==> src/rtl/uart_frame_pkg.sv <==
// Shared definitions for the UART frame controller: FSM state encodings,
// abort-cause codes, the default sync marker and the checksum helper.
package uart_frame_pkg;

    typedef enum logic [2:0] {
        ST_HUNT    = 3'd0,
        ST_CMD     = 3'd1,
        ST_LEN     = 3'd2,
        ST_PAYLOAD = 3'd3,
        ST_CHK     = 3'd4
    } frame_state_t;

    localparam logic [1:0] ERR_NONE    = 2'b00;
    localparam logic [1:0] ERR_LEN     = 2'b01;
    localparam logic [1:0] ERR_CHK     = 2'b10;
    localparam logic [1:0] ERR_TIMEOUT = 2'b11;

    localparam logic [7:0] SYNC_BYTE_DEFAULT = 8'hA5;

    // Modulo-256 running checksum step.
    function automatic logic [7:0] chk_add(input logic [7:0] sum, input logic [7:0] data);
        return sum + data;
    endfunction

endpackage

==> src/rtl/uart_frame_timer.sv <==
// Inter-byte idle counter; saturates at TIMEOUT_CYCLES-1 and flags expiry there.
module uart_frame_timer #(
    parameter int TIMEOUT_CYCLES = 50000
) (
    input  logic clk,
    input  logic reset,
    input  logic clear,
    input  logic run,
    output logic expired
);

    localparam int CW = (TIMEOUT_CYCLES > 1) ? $clog2(TIMEOUT_CYCLES) : 1;
    localparam logic [CW-1:0] LAST = CW'(TIMEOUT_CYCLES - 1);

    logic [CW-1:0] cnt_r;

    // Idle cycle counter; holds at LAST so it can never wrap.
    always_ff @(posedge clk) begin
        if (reset) begin
            cnt_r <= {CW{1'b0}};
        end else if (clear) begin
            cnt_r <= {CW{1'b0}};
        end else if (run && (cnt_r != LAST)) begin
            cnt_r <= cnt_r + CW'(1);
        end else begin
            cnt_r <= cnt_r;
        end
    end

    assign expired = run && (cnt_r == LAST);

endmodule

==> src/rtl/uart_frame_ctrl.sv <==
// Byte-stream frame parser: SYNC, CMD, LEN, payload, CHK. Streams payload
// bytes out as writes and reports good/aborted frames with one-cycle pulses.
module uart_frame_ctrl
    import uart_frame_pkg::*;
#(
    parameter logic [7:0] SYNC_BYTE      = SYNC_BYTE_DEFAULT,
    parameter int         MAX_LEN        = 15,
    parameter int         TIMEOUT_CYCLES = 50000
) (
    input  logic       clk,
    input  logic       reset,
    input  logic       byte_valid,
    input  logic [7:0] byte_data,
    output logic       pay_we,
    output logic [3:0] pay_addr,
    output logic [7:0] pay_data,
    output logic [7:0] frame_cmd,
    output logic [3:0] frame_len,
    output logic       frame_done,
    output logic       frame_err,
    output logic [1:0] err_code,
    output logic       busy
);

    localparam logic [7:0] MAX_LEN_B = 8'(MAX_LEN);

    frame_state_t state_r, state_s;
    logic [7:0]   sum_r, sum_s;
    logic [3:0]   idx_r, idx_s;
    logic [7:0]   frame_cmd_r, cmd_s;
    logic [3:0]   frame_len_r, len_s;
    logic         pay_we_r, pay_we_s;
    logic [3:0]   pay_addr_r, pay_addr_s;
    logic [7:0]   pay_data_r, pay_data_s;
    logic         frame_done_r, done_s;
    logic         frame_err_r, err_s;
    logic [1:0]   err_code_r, code_s;
    logic         busy_r;
    logic         expired_s;
    logic         timer_clear_s;
    logic         timer_run_s;

    // The counter restarts on every byte and is held clear while hunting.
    assign timer_clear_s = byte_valid || (state_r == ST_HUNT);
    assign timer_run_s   = (state_r != ST_HUNT);

    uart_frame_timer #(
        .TIMEOUT_CYCLES(TIMEOUT_CYCLES)
    ) u_timer (
        .clk    (clk),
        .reset  (reset),
        .clear  (timer_clear_s),
        .run    (timer_run_s),
        .expired(expired_s)
    );

    // Next-state and next-output decode; a byte arriving at expiry beats the timeout.
    always_comb begin
        state_s    = state_r;
        sum_s      = sum_r;
        idx_s      = idx_r;
        cmd_s      = frame_cmd_r;
        len_s      = frame_len_r;
        pay_we_s   = 1'b0;
        pay_addr_s = pay_addr_r;
        pay_data_s = pay_data_r;
        done_s     = 1'b0;
        err_s      = 1'b0;
        code_s     = err_code_r;
        if (byte_valid) begin
            case (state_r)
                ST_HUNT: begin
                    if (byte_data == SYNC_BYTE) begin
                        state_s = ST_CMD;
                    end else begin
                        state_s = ST_HUNT;
                    end
                end
                ST_CMD: begin
                    cmd_s   = byte_data;
                    sum_s   = byte_data;
                    state_s = ST_LEN;
                end
                ST_LEN: begin
                    if (byte_data > MAX_LEN_B) begin
                        err_s   = 1'b1;
                        code_s  = ERR_LEN;
                        state_s = ST_HUNT;
                    end else begin
                        len_s = byte_data[3:0];
                        sum_s = chk_add(sum_r, byte_data);
                        idx_s = 4'd0;
                        if (byte_data == 8'd0) begin
                            state_s = ST_CHK;
                        end else begin
                            state_s = ST_PAYLOAD;
                        end
                    end
                end
                ST_PAYLOAD: begin
                    pay_we_s   = 1'b1;
                    pay_addr_s = idx_r;
                    pay_data_s = byte_data;
                    sum_s      = chk_add(sum_r, byte_data);
                    idx_s      = idx_r + 4'd1;
                    if (idx_r == (frame_len_r - 4'd1)) begin
                        state_s = ST_CHK;
                    end else begin
                        state_s = ST_PAYLOAD;
                    end
                end
                ST_CHK: begin
                    if (byte_data == sum_r) begin
                        done_s = 1'b1;
                    end else begin
                        err_s  = 1'b1;
                        code_s = ERR_CHK;
                    end
                    state_s = ST_HUNT;
                end
                default: begin
                    state_s = ST_HUNT;
                end
            endcase
        end else if (expired_s) begin
            err_s   = 1'b1;
            code_s  = ERR_TIMEOUT;
            state_s = ST_HUNT;
        end else begin
            state_s = state_r;
        end
    end

    // State, datapath and output registers.
    always_ff @(posedge clk) begin
        if (reset) begin
            state_r      <= ST_HUNT;
            sum_r        <= 8'd0;
            idx_r        <= 4'd0;
            frame_cmd_r  <= 8'd0;
            frame_len_r  <= 4'd0;
            pay_we_r     <= 1'b0;
            pay_addr_r   <= 4'd0;
            pay_data_r   <= 8'd0;
            frame_done_r <= 1'b0;
            frame_err_r  <= 1'b0;
            err_code_r   <= ERR_NONE;
            busy_r       <= 1'b0;
        end else begin
            state_r      <= state_s;
            sum_r        <= sum_s;
            idx_r        <= idx_s;
            frame_cmd_r  <= cmd_s;
            frame_len_r  <= len_s;
            pay_we_r     <= pay_we_s;
            pay_addr_r   <= pay_addr_s;
            pay_data_r   <= pay_data_s;
            frame_done_r <= done_s;
            frame_err_r  <= err_s;
            err_code_r   <= code_s;
            busy_r       <= (state_s != ST_HUNT);
        end
    end

    assign pay_we     = pay_we_r;
    assign pay_addr   = pay_addr_r;
    assign pay_data   = pay_data_r;
    assign frame_cmd  = frame_cmd_r;
    assign frame_len  = frame_len_r;
    assign frame_done = frame_done_r;
    assign frame_err  = frame_err_r;
    assign err_code   = err_code_r;
    assign busy       = busy_r;

endmodule
==> config.mk <==
export PLATFORM = ihp-sg13g2
export DESIGN_NAME = uart_frame_ctrl
export DESIGN_NICKNAME = d
export VERILOG_FILES = /design/src/rtl/uart_frame_pkg.sv /design/src/rtl/uart_frame_timer.sv /design/src/rtl/uart_frame_ctrl.sv
export SDC_FILE = /design/constraint.sdc
export NUM_CORES = 1
export LEC_CHECK = 0
export BUFFER_PORTS_ARGS = -buffer_cell sg13g2_buf_2
export CORE_MARGIN = 22
export CORE_UTILIZATION = 40
export DETAILED_ROUTE_END_ITERATION = 8
export PLACE_DENSITY = 0.64
export SLEW_MARGIN = 20
export SYNTH_ARGS = -nofsm -noshare
export SYNTH_HDL_FRONTEND = slang
export SYNTH_HIERARCHICAL = 1
export SYNTH_SLANG_ARGS = --single-unit
export TNS_END_PERCENT = 50
==> constraint.sdc <==
create_clock -name clk -period 3.1 [get_ports clk]
set_clock_uncertainty 0.05 [all_clocks]
set_input_delay 0.62 -clock clk [delete_from_list [all_inputs] [get_ports clk]]
set_output_delay 0.62 -clock clk [all_outputs]
set_load 0.01 [all_outputs]
# [Word-level counts from Yosys, hierarchy flattened]
# Index checks and enable logic that the tools add are counted.
[word_totals] output_inout_bits=30 elab_cells=76 in_bits=11 register_bits=61
[classes] eq_ne=13 n_reduce_logical=19 mux=23 addsub=4 bitwise_logic=3 magnitude_cmp=1
[op_table] op="$pmux 8 s3" n=1
[op_table] op="$add 16x1->16 const B" n=1
[op_table] op="$eq 16x16->1 const B" n=1
[op_table] op="$ne 16x16->1 const B" n=1
[op_table] op="$mux 3" n=5
[op_table] op="$pmux 3 s4" n=1
[op_table] op="$reduce_and 3->1" n=3
[op_table] op="$reduce_bool 3->1" n=3
[op_table] op="$add 8x8->8" n=1
[op_table] op="$eq 8x8->1" n=1
[op_table] op="$eq 8x8->1 const B" n=1
[op_table] op="$gt 8x4->1 const B" n=1
[op_table] op="$logic_not 8->1" n=1
[op_table] op="$mux 2" n=4
[op_table] op="$mux 8" n=1
[op_table] op="$pmux 4 s2" n=1
[op_table] op="$mux 1" n=7
[op_table] op="$eq 3x2->1 const B" n=2
[op_table] op="$ne 3x3->1 const B" n=2
[op_table] op="$add 4x1->4 const B" n=1
[op_table] op="$eq 4x4->1" n=1
[op_table] op="$mux 4" n=1
[op_table] op="$pmux 2 s2" n=1
[op_table] op="$reduce_and 2->1" n=2
[op_table] op="14 further kinds" n=19

# [Logic depth before layout (Yosys ltp)]
# Gate-level depths: netlist (run 1).
[depth] word_depth=6 ltp_mapped=12 mapped_depth_nobuf=10

# [Hierarchy]
# Netlist (run 1), hierarchy kept.
[by_module_without_submodules] module="uart_frame_ctrl" area_per_inst_um2=4989.4 seq_area_each_um2=2204.5 cells_each=344 n_inst=1
[by_module_without_submodules] module="uart_frame_timer" area_per_inst_um2=1529.5 seq_area_each_um2=783.8 cells_each=87 n_inst=1

# [Worst setup path after synthesis (run 1)]
# No wires, ideal clock.
[synth_timing] path_type="input port to flip-flop" from="input port byte_data[1]" to="register sum_r[6]" required_time_ps=2931 path_slack_ps=1328 n_path_buf=1 setup_ps=119 stages=8 t_arrival_ps=1603 cell_sequence="buf_8 a22oi_1 or2_1 a221oi_1 nor3_1 mux2_1 a21o_1 a21o_1"
[synth_via] elab_chain_len=3 elab_cells_between_ends=6 classes_between="1 x add/sub; 1 x order compare; 1 x eq/ne; 2 x mux; 1 x reduce/logical"
[synth_rtl] element="start, declared" line="uart_frame_ctrl.sv:13" source="input logic [7:0] byte_data,"
[synth_rtl] element="$add 8x8->8 / $gt 8x4->1 (equally long branches)" line="uart_frame_pkg.sv:22, uart_frame_ctrl.sv:85"
[synth_rtl] element="$mux 8 / $ne 2x2->1 (equally long branches)"
[synth_rtl] element="$pmux 8 s3 / $reduce_and 3->1 (equally long branches)"
[synth_rtl] element="end signal, assigned" line="uart_frame_ctrl.sv:151" source="sum_r <= sum_s;"
[synth_rtl] element="end, declared" line="uart_frame_ctrl.sv:28" source="logic [7:0] sum_r, sum_s;"
# Several ways; a longest one is shown, not always the timed one. The select of a mux whose other input is x is not followed.
# A chain may end at the register's enable or synchronous reset.

# [Final worst setup path (run 1)]
[layout_timing] from="register state_r[2]" to="register err_code_r[0] (netlist: err_code[0])"
[layout_via] elab_chain_len=4 elab_cells_between_ends=11 classes_between="5 x eq/ne; 2 x mux; 4 x reduce/logical"
[layout_rtl] element="start, declared" line="uart_frame_ctrl.sv:27" source="frame_state_t state_r, state_s;"
[layout_rtl] element="start signal, assigned" line="uart_frame_ctrl.sv:150" source="state_r <= state_s;"
[layout_rtl] element="$reduce_bool 3->1" line="uart_frame_ctrl.sv:45" source="assign timer_run_s = (state_r != ST_HUNT);"
[layout_rtl] element="via timer_run_s" line="uart_frame_ctrl.sv:41" source="logic timer_run_s;"
[layout_rtl] element="$logic_and 1x1->1" line="uart_frame_timer.sv:30" source="assign expired = run && (cnt_r == LAST);"
[layout_rtl] element="via expired_s" line="uart_frame_ctrl.sv:39" source="logic expired_s;"
[layout_rtl] element="$reduce_bool 2->1 (no line)"
[layout_rtl] element="$reduce_and 4->1 (no line)"
[layout_rtl] element="end signal, assigned" line="uart_frame_ctrl.sv:160" source="err_code_r <= code_s;"
[layout_rtl] element="end, declared" line="uart_frame_ctrl.sv:37" source="logic [1:0] err_code_r, code_s;"
# The timed path passes the listed nets, and every way through them passes these cells.

==> results of run 1 <==
==> metal layers <==
metal   GRT usage  vias up  part of all wire
Metal3     0.0940       63              0.44
Metal4          0        0             0.029
Metal2      0.163     1459              0.53
Metal5          0        -                 0
Metal1          -     1710                 -
==> layout by cell type (no fill, tap or decap), types with 3 or more instances in the layout <==
cell	synthesis	final
a21o_1	3	3
a21oi_1	54	54
a221oi_1	3	3
a22oi_1	4	4
and2_1	10	10
and4_1	4	4
buf_1	13	23
buf_2	1	40
buf_8	3	16
dfrbpq_1	61	61
inv_1	12	15
mux2_1	9	9
nand2_1	66	66
nand2b_1	10	10
nand3_1	14	14
nand3b_1	3	3
nand4_1	13	13
nor2_1	51	51
nor2b_1	10	10
nor3_1	15	15
nor4_1	6	6
o21ai_1	21	21
or2_1	5	5
or2_2	3	3
or3_1	6	6
tiehi	2	61
xnor2_1	7	7
xor2_1	8	8
==> flip-flops by register name, summed over array words and instances (netlist names) <==
signal / flops
idx_r: 4
frame_done: 1
u_timer/cnt_r: 16
frame_len: 4
pay_data: 8
frame_cmd: 8
err_code: 2
pay_we: 1
sum_r: 8
frame_err: 1
pay_addr: 4
state_r: 3
busy: 1
==> path summary, 6_finish.rpt <==
path,from,endpoint,cells past startpoint
max,state_r[2],err_code[0],11
max reg2reg,state_r[2],err_code[0],11
min,frame_cmd[1],frame_cmd[1],2
min reg2reg,frame_cmd[1],frame_cmd[1],2
==> where the power goes <==
part | switching, µW | internal [µW] | total [µW]
Combinational | 34.7 | 13.4 | 48.2
Sequential | 0.773 | 1070 | 1070
Clock | 227 | 391 | 618
==> through the flow <==
step	area (µm²)	cells	total power [µW]
3_5_place_dp	7200	531	1130
4_1_cts	7610	551	1750
6_report	7610	551	1730
5_1_grt	7610	551	1790
2_1_floorplan	6950	490	1110
3_3_place_gp	7200	531	1130
==> worst max-delay path: cells and delay by family (launching register included) <==
family	cells	cell delay [ps]
simple gates	8	1230
flops	1	210
buf+inv	3	310
==> final cells by class <==
class / count / area, µm² / area share
Clock inverter: 3 / 16.3 / 0.00215
Timing Repair Buffer: 63 / 530 / 0.0696
Multi-Input combinational cell: 334 / 3170 / 0.417
Clock buffer: 17 / 392 / 0.0515
Sequential cell: 61 / 2990 / 0.393
Inverter: 12 / 65.3 / 0.00859
Tie cell: 61 / 443 / 0.0582
==> kinds of logic (layout without fill, tap and decap cells) <==
| family | Yosys count | after routing |
|---|---|---|
| AOI/OAI and AO/OA | 85 | 85 |
| xor gates and xnor gates | 15 | 15 |
| buffers and inverters | 34 | 95 |
| DFF | 61 | 61 |
| muxes | 10 | 10 |
| other | 2 | 61 |
| and+or+nand+nor | 224 | 224 |
==> metrics.cfg, run 1 <==
[outcome]
status = finished, violations left
failed_checks = max-fanout violations

[sta]
relSlewSlack = 0.844
tns_ps = 0
drv_fanout = 1
hold_viol_final = 0
fin_crit_ps = 1920
fin_crit_sh = 0.621
setup_slack_ps = 1180
worstMarginPinSlew_ps = 392
setup_viol = 0
whs_ps = 247
slew_violations = 0
rsz0062_at_grt = false
fmax_mhz = 520

[worst_hold_path]
holdCritPathClass = reg -> reg

[logic_synthesis]
yosys.area.top_type = dfrbpq_1
syn-cell-area_um2 = 6520
avgSynthCellArea_um2 = 15.1
synth.area.mux_share = 0.0281
yosysMostFrequentCell = nand2_1
netlist_instances = 431
synth_top_area_share = 0.458
yosysUniqueCellTypes = 36
synth_flop_cell = dfrbpq_1
synth_comb_area_leader = simple AND/OR/NAND/NOR gates
synth-seq-cells = 61
synthXorXnorAreaFrac = 0.0334
synthTopCellsByArea = dfrbpq_1 (46%), a21oi_1 (7.5%), nand2_1 (7.3%)
yosysSeqAreaShare = 0.458
synth-simple-area-share = 0.302
yosys_warnings = 4
ys_top_cells_by_count = nand2_1 (66), dfrbpq_1 (61), a21oi_1 (54)
synth_compound_area_frac = 0.124

[route]
metal2_length_um = 6770
metal4_length_um = 373
wl_metal3_um = 5570
post_drt_wl_per_cell_um = 23.1
dr.pass1.iters = 4
dr.first_iter.drc_count = 205
totalWireLength_um = 12700
ant_nets = 0
vias = 3232
via_per_inst = 5.87
drc = 0

[clocking]
clockBufferDepth = 2
cts_tree = built
cts-htree-levels = 4
cts_hold_buf = 0
cts.sinks = 61
cts_buffers = 17
cts_root_buf = buf_4
cts_setup_buffers = 0
clock_latency_ps = 330
clk_pin_slew_worst_paths_ps = 30
post_cts_resize_count = 0

[critical_path]
required_ps = 3240
critPathSlowestCell = and4_1
endpoint_kind = register
cp-start-kind = register
cp_max_fo = 8
slowest_delay_ps = 300
regToRegSetupSlack_ps = 1180
crit_type = reg -> reg
cp.arrival_ps = 2070
crit_chain = buf_1, nor3_1, inv_1, and4_1, nand2_1, nor2b_1, nor2_1, inv_1, nand4_1, nor2b_1, nor3_1

[global_route]
grt_pass1_wl_um = 20700
antenna_found_initial = 0
grt_max_degree = 17
grt_pass1_vias = 3253
grt-ovfl-total = 0
grtUsageTotal = 0.0621

[floorplanning]
dieArea_um2 = 29500
chipWidth_um = 172
rows = 33
ios = 41
n_tap_cell = 0
initial_core_util = 0.411
core_area_um2 = 15900
die_h_um = 172

[cells_and_area]
fill_cells = 979
drive_gt1_frac = 0.118
final_nets = 561
post-route-util = 0.479
area_growth_pct = 16.7
antennaDiodeCount = 0

[placed_design]
port_buffers = 40
place_ws_ps = 1040
gp_congestion = 0.496
place_hpwl_um = 9750

[flow_run]
cap_violations = 0

[power_and_ir_drop]
vdd_drop_max_mv = 3.59
p_leak_uw = 0.541
powerDensity_nw_per_um2 = 228

No activity file was read; power rests on OpenSTA's default activity.
==> run 2: changes to the inputs <==
ABC_AREA = 1   (was default)
PLACE_DENSITY = 0.67   (was 0.64)
clock period = 1.65 ns   (was 3.1 ns; I/O delays follow)
==> metrics.cfg, run 2 <==
[outcome]
status = finished, violations left
failed_checks = max-fanout violations

[logic_synthesis]
synthTopCellsByArea = dfrbpq_1 (51%), a21oi_1 (9.5%), o21ai_1 (6.7%)
yosysSeqAreaShare = 0.513  ; +0.0550
netlist_instances = 382  ; -11%
synth_top_area_share = 0.513  ; +0.0550
yosys_warnings = 4  ; unchanged
avgSynthCellArea_um2 = 15.2  ; +0.74%
synth-seq-cells = 61  ; unchanged
syn-cell-area_um2 = 5820  ; -11%
yosysUniqueCellTypes = 26  ; -28%
ys_top_cells_by_count = a21oi_1 (61), dfrbpq_1 (61), o21ai_1 (43)
yosys.area.top_type = dfrbpq_1
synth_flop_cell = dfrbpq_1

[placed_design]
placed_cell_area_um2 = 6660  ; -7.5%
port_buffers = 40  ; unchanged
place_hpwl_um = 8320  ; -15%
gp_congestion = 0.505  ; +1.9%

[global_route]
grt_pass1_wl_um = 16900  ; -18%
grt_max_degree = 17  ; unchanged
grtUsageTotal = 0.0560  ; -0.00605
antenna_found_initial = 0  ; unchanged
grt-ovfl-total = 0  ; unchanged
grt_pass1_vias = 2864  ; -12%

[clocking]
cts_setup_buffers = 0  ; unchanged
post_cts_resize_count = 0  ; unchanged
cts_root_buf = buf_4
clk_pin_slew_worst_paths_ps = 30  ; about the same
cts_buffers = 17  ; unchanged
cts.sinks = 61  ; unchanged
cts_hold_buf = 0  ; unchanged
clockBufferDepth = 2  ; unchanged
clock_latency_ps = 330  ; about the same
cts_tree = built
cts-htree-levels = 4  ; unchanged

[route]
metal2_length_um = 5980  ; -12%
top_layer = Metal4
vias = 2801  ; -13%
ant_nets = 0  ; unchanged
metal4_length_um = 113  ; -70%
totalWireLength_um = 10600  ; -16%
post_drt_wl_per_cell_um = 20.9  ; -9.6%
wl_metal3_um = 4540  ; -18%
dr.pass1.iters = 4  ; unchanged
via_per_inst = 5.49  ; -6.4%
dr.first_iter.drc_count = 97  ; -53%
drc = 0  ; unchanged

[sta]
setup_viol = 0  ; unchanged
relSlewSlack = 0.922  ; +0.0787
fin_crit_ps = 1420  ; -508 ps
fmax_mhz = 706  ; +36%
tns_ps = 0  ; unchanged
hold_viol_final = 0  ; unchanged
worstMarginPinSlew_ps = 195  ; -197 ps
drv_fanout = 1  ; unchanged
fin_crit_sh = 0.859  ; +0.238
rsz0062_at_grt = false
slew_violations = 0  ; unchanged

[critical_path]
regToRegSetupSlack_ps = 230  ; -940 ps
slowest_delay_ps = 210  ; -90 ps
worst-r2r-cell-count = 15  ; +4
cp-start-kind = register
crit_type = reg -> reg
worstReg2RegEnd = sum_r[7]
cp_max_fo = 3  ; -5
critical-path-top-delay-family = simple AND/OR/NAND/NOR gates
required_ps = 1820  ; -1420 ps
r2r-start = sum_r[0]
crit_chain = nand2_1, o21ai_1, nand2_1, nand2_1, nand2_1, nand2_2, nand2_1, nand2_2, nand2_1, nand3_1, nand2_1, nand2_1, nand3_1, nand2_1, a21oi_1
path_buf_inv = 0  ; -3
cp.arrival_ps = 1580  ; -490 ps
crit_top_cell = nand2_1
endpoint_kind = register
critPathSlowestCell = dfrbpq_1

[floorplanning]
chipWidth_um = 165  ; -4.1%
initial_core_util = 0.412  ; +0.00142
dieArea_um2 = 27100  ; -8.0%
core_area_um2 = 14100  ; -11%
n_tap_cell = 0  ; unchanged
die_h_um = 165  ; -4.1%
ios = 41  ; unchanged
rows = 31  ; -6.1%

[cells_and_area]
drive_gt1_frac = 0.180  ; +0.0624
largest_reg_flops = 16  ; unchanged
mostFrequentLayoutCells = a21oi_1 (61), dfrbpq_1 (61), tiehi (61), o21ai_1 (43), buf_2 (41)
final_nets = 520  ; -7.3%
antennaDiodeCount = 0  ; unchanged
area_growth_pct = 21.4
fill_cells = 845  ; -14%
final_area_um2 = 7070  ; -7.1%
largest-register = u_timer/cnt_r

[flow_run]
cap_violations = 0  ; unchanged

[worst_hold_path]
whs_path_depth = 2  ; unchanged
min_from = reset
holdPathEnd = sum_r[7]
holdCritPathClass = in -> reg

[power_and_ir_drop]
p_leak_uw = 0.467  ; -14%
vdd_drop_max_mv = 5.13  ; +43%
powerDensity_nw_per_um2 = 459  ; +100%
finalPower_uw = 3250  ; +87%

[run 2: cell types whose count changed after synthesis, sizes merged, moves of 8 or more]
cell    before  now
nand2b      11    1
nand4       13    5
nand2       66   48
buf         22   11
or2          8    0
mux2        10    0
inv         12   40
a21oi       54   65
o21ai       21   43
and2        10    0
[run 2: power breakdown]
part	total (µW)	switching, µW	internal (µW)
clock network	1150	416	735
registers	2010	1.23	2010
logic	89.7	66.0	23.7
total	3250	483	2760
[run 2: stage by stage]
stage	std cells	utilization	setup WS, ps	hold WS [ps]
after global placement	490	0.472	113	231
after detailed placement	490	0.472	76.1	242
after global routing	510	0.501	105	98.2
after CTS	510	0.501	254	113
final	510	0.501	233	112
after floorplan	441	-	275	224
[run 2: worst max-delay path by stage]
stage,start,endpoint,depth (start not counted)
after floorplan,byte_data[0],sum_r[7],15
after global placement,byte_data[0],sum_r[7],16
after detailed placement,byte_data[0],sum_r[7],16
after CTS,sum_r[0],sum_r[7],15
after global routing,sum_r[0],sum_r[7],15
final,sum_r[0],sum_r[7],15
[run 2: cell families after synthesis]
family          Yosys count  share of synthesized area
compound gates          109                      0.175
xor+xnor                 12                     0.0299
simple gates            147                      0.221
other cells               2                    0.00249
flops                    61                      0.513
buf+inv                  51                     0.0589
[run 2: per-layer routing]
metal   global-route usage  vias up
Metal5                   0        -
Metal4                   0        0
Metal3              0.0881       37
Metal2               0.142     1239
Metal1                   -     1525
[run 2: final cells by class]
cell class	count	area, µm²	share of cell area
timing repair buffer	60	526	0.0744
clock inverter	3	16.3	0.00231
sequential	61	2990	0.423
clock buffer	17	392	0.0554
tie	61	443	0.0626
multi-input combinational	268	2470	0.350
inverter	40	229	0.0323
[run 2: worst register-to-register path, stage by stage (launching register included)]
cell and delay [ps]:
dfrbpq_1 210, nand2_1 100, o21ai_1 170, nand2_1 80
nand2_1 70, nand2_1 70, nand2_2 50, nand2_1 60
nand2_2 50, nand2_1 70, nand3_1 70, nand2_1 50
nand2_1 40, nand3_1 70, nand2_1 50, a21oi_1 50
==> run 3: changes to the inputs <==
RECOVER_POWER = 50   (was default)
==> metrics.cfg, run 3 (synthesized netlist as in run 2, its figures left out) <==
[outcome]
status = finished, violations left
failed_checks = max-fanout violations

[clocking]
cts-htree-levels = 4  ; unchanged
cts_setup_buffers = 0  ; unchanged
cts_root_buf = buf_4
clockBufferDepth = 2  ; unchanged
cts.sinks = 61  ; unchanged
cts_tree = built
cts_hold_buf = 0  ; unchanged
clk_pin_slew_worst_paths_ps = 30  ; about the same
clock_latency_ps = 330  ; about the same
post_cts_resize_count = 0  ; unchanged
cts_buffers = 17  ; unchanged

[route]
post_drt_wl_per_cell_um = 20.9  ; +0.24%
ant_nets = 0  ; unchanged
dr.first_iter.drc_count = 96  ; -1.0%
via_per_inst = 5.47  ; -0.36%
vias = 2791  ; -0.36%
drc = 0  ; unchanged
dr.pass1.iters = 4  ; unchanged
totalWireLength_um = 10700  ; +0.24%

[critical_path]
cp_max_fo = 6  ; +3
cp-endpoint = u_timer/cnt_r[14]
worst-r2r-cell-count = 13  ; -2
worstReg2RegEnd = u_timer/cnt_r[14]
crit_type = reg -> reg
r2r-start = u_timer/cnt_r[8]
endpoint_kind = register
cp.arrival_ps = 1600  ; +20 ps
required_ps = 1820  ; about the same
cp-startpoint = u_timer/cnt_r[8]
regToRegSetupSlack_ps = 210  ; -20 ps
cp-start-kind = register

[floorplanning]
ios = 41  ; unchanged
initial_core_util = 0.412  ; unchanged
n_tap_cell = 0  ; unchanged
chipWidth_um = 165  ; unchanged
core_area_um2 = 14100  ; unchanged
dieArea_um2 = 27100  ; unchanged
die_h_um = 165  ; unchanged
rows = 31  ; unchanged

[cells_and_area]
regArea_um2 = 2990  ; unchanged
mostFrequentLayoutCells = a21oi_1 (61), dfrbpq_1 (61), tiehi (61), buf_1 (48), o21ai_1 (43)
final_nets = 520  ; unchanged
largest_reg_flops = 16  ; unchanged
multi_input_area_um2 = 2470  ; -0.29%
drive_gt1_frac = 0.116  ; -0.0647
antennaDiodeCount = 0  ; unchanged
fill_cells = 860  ; +1.8%
area_growth_pct = 20.4
largest-register = u_timer/cnt_r
fin_cells = 510  ; unchanged

[global_route]
grt-ovfl-total = 0  ; unchanged
grt_max_degree = 17  ; unchanged
grt_pass1_vias = 2864  ; unchanged
antenna_found_initial = 0  ; unchanged
grt_pass1_wl_um = 16900  ; unchanged
grtUsageTotal = 0.0560  ; unchanged

[sta]
relSlewSlack = 0.921  ; -0.000980
drv_fanout = 1  ; unchanged
setup_viol = 0  ; unchanged
fin_crit_ps = 1440  ; +18.3 ps
worstMarginPinSlew_ps = 197  ; +2.46 ps
hold_viol_final = 0  ; unchanged
whs_ps = 111  ; -1.03 ps
slew_violations = 0  ; unchanged
fmax_mhz = 697  ; -1.3%
fin_crit_sh = 0.870  ; +0.0111
rsz0062_at_grt = false
setup_slack_ps = 215  ; -18.3 ps
tns_ps = 0  ; unchanged

[power_and_ir_drop]
vdd_drop_max_mv = 4.80  ; -6.6%
powerDensity_nw_per_um2 = 464  ; +0.93%
p_leak_uw = 0.466  ; -0.26%
finalPower_uw = 3250  ; about the same

[worst_hold_path]
holdCritPathClass = in -> reg
min_from = reset

[placed_design]
place_ws_ps = 76.1  ; unchanged
gp_congestion = 0.505  ; unchanged
port_buffers = 40  ; unchanged
dp_cells = 490  ; unchanged
place_hpwl_um = 8320  ; unchanged

[flow_run]
cap_violations = 0  ; unchanged

## run 3: cell types whose count changed in the layout (fill, tap and decap cells not counted)
| cell | previous run | this run |
|---|---|---|
| buf_2 | 41 | 11 |
| inv_2 | 6 | 5 |
| inv_1 | 37 | 38 |
| buf_1 | 18 | 48 |
| nand2_2 | 10 | 8 |
| nand2_1 | 38 | 40 |
## run 3: worst min-delay path by stage
stage,slack [ps],to,cells after the start
finish,110,sum_r[7],2
detailed placement,240,u_timer/cnt_r[3],2
global placement,230,err_code[1],2
floorplan,220,u_timer/cnt_r[3],2
CTS,110,sum_r[7],2
global route,100,sum_r[7],2
## run 3: layout make-up
class	count	area share
clock buffers	17	0.0559
clock inverters	3	0.00233
inverters	40	0.0324
multi-input cells	268	0.352
flip-flops and latches	61	0.427
tie cells	61	0.0632
repair buffers	60	0.0673
## run 3: report_power, final
part | switching, µW | total (µW) | internal (µW)
Combinational | 65.9 | 88.8 | 22.9
Sequential | 1.17 | 2010 | 2010
Clock | 418 | 1150 | 735
## run 3: worst max-delay path: stages (launching register included)
cell and delay [ps]:
dfrbpq_1 200, nand2_1 50, inv_1 60, nand3_1 50, nor2_1 50, nand2_2 40
nand2_1 160, nor2_2 160, nand2_2 90, nor3_2 140, nand2_2 80, nor2_2 90
nor2_2 50, nor2_2 50
## run 3: routing by layer
layer,part of all wire,wire length (µm),track usage,up-vias
Metal1,-,-,-,1525
Metal2,0.56,6000,0.142,1229
Metal3,0.42,4520,0.0881,35
Metal4,0.012,131,0,2
Metal5,0.00066,7,0,-
## run 3: through the flow
| stage | instance area [µm²] | util |
|---|---|---|
| 2_1_floorplan | 6250 | - |
| 3_3_place_gp | 6660 | 0.472 |
| 3_5_place_dp | 6660 | 0.472 |
| 4_1_cts | 7070 | 0.501 |
| 5_1_grt | 7010 | 0.496 |
| 6_report | 7010 | 0.496 |
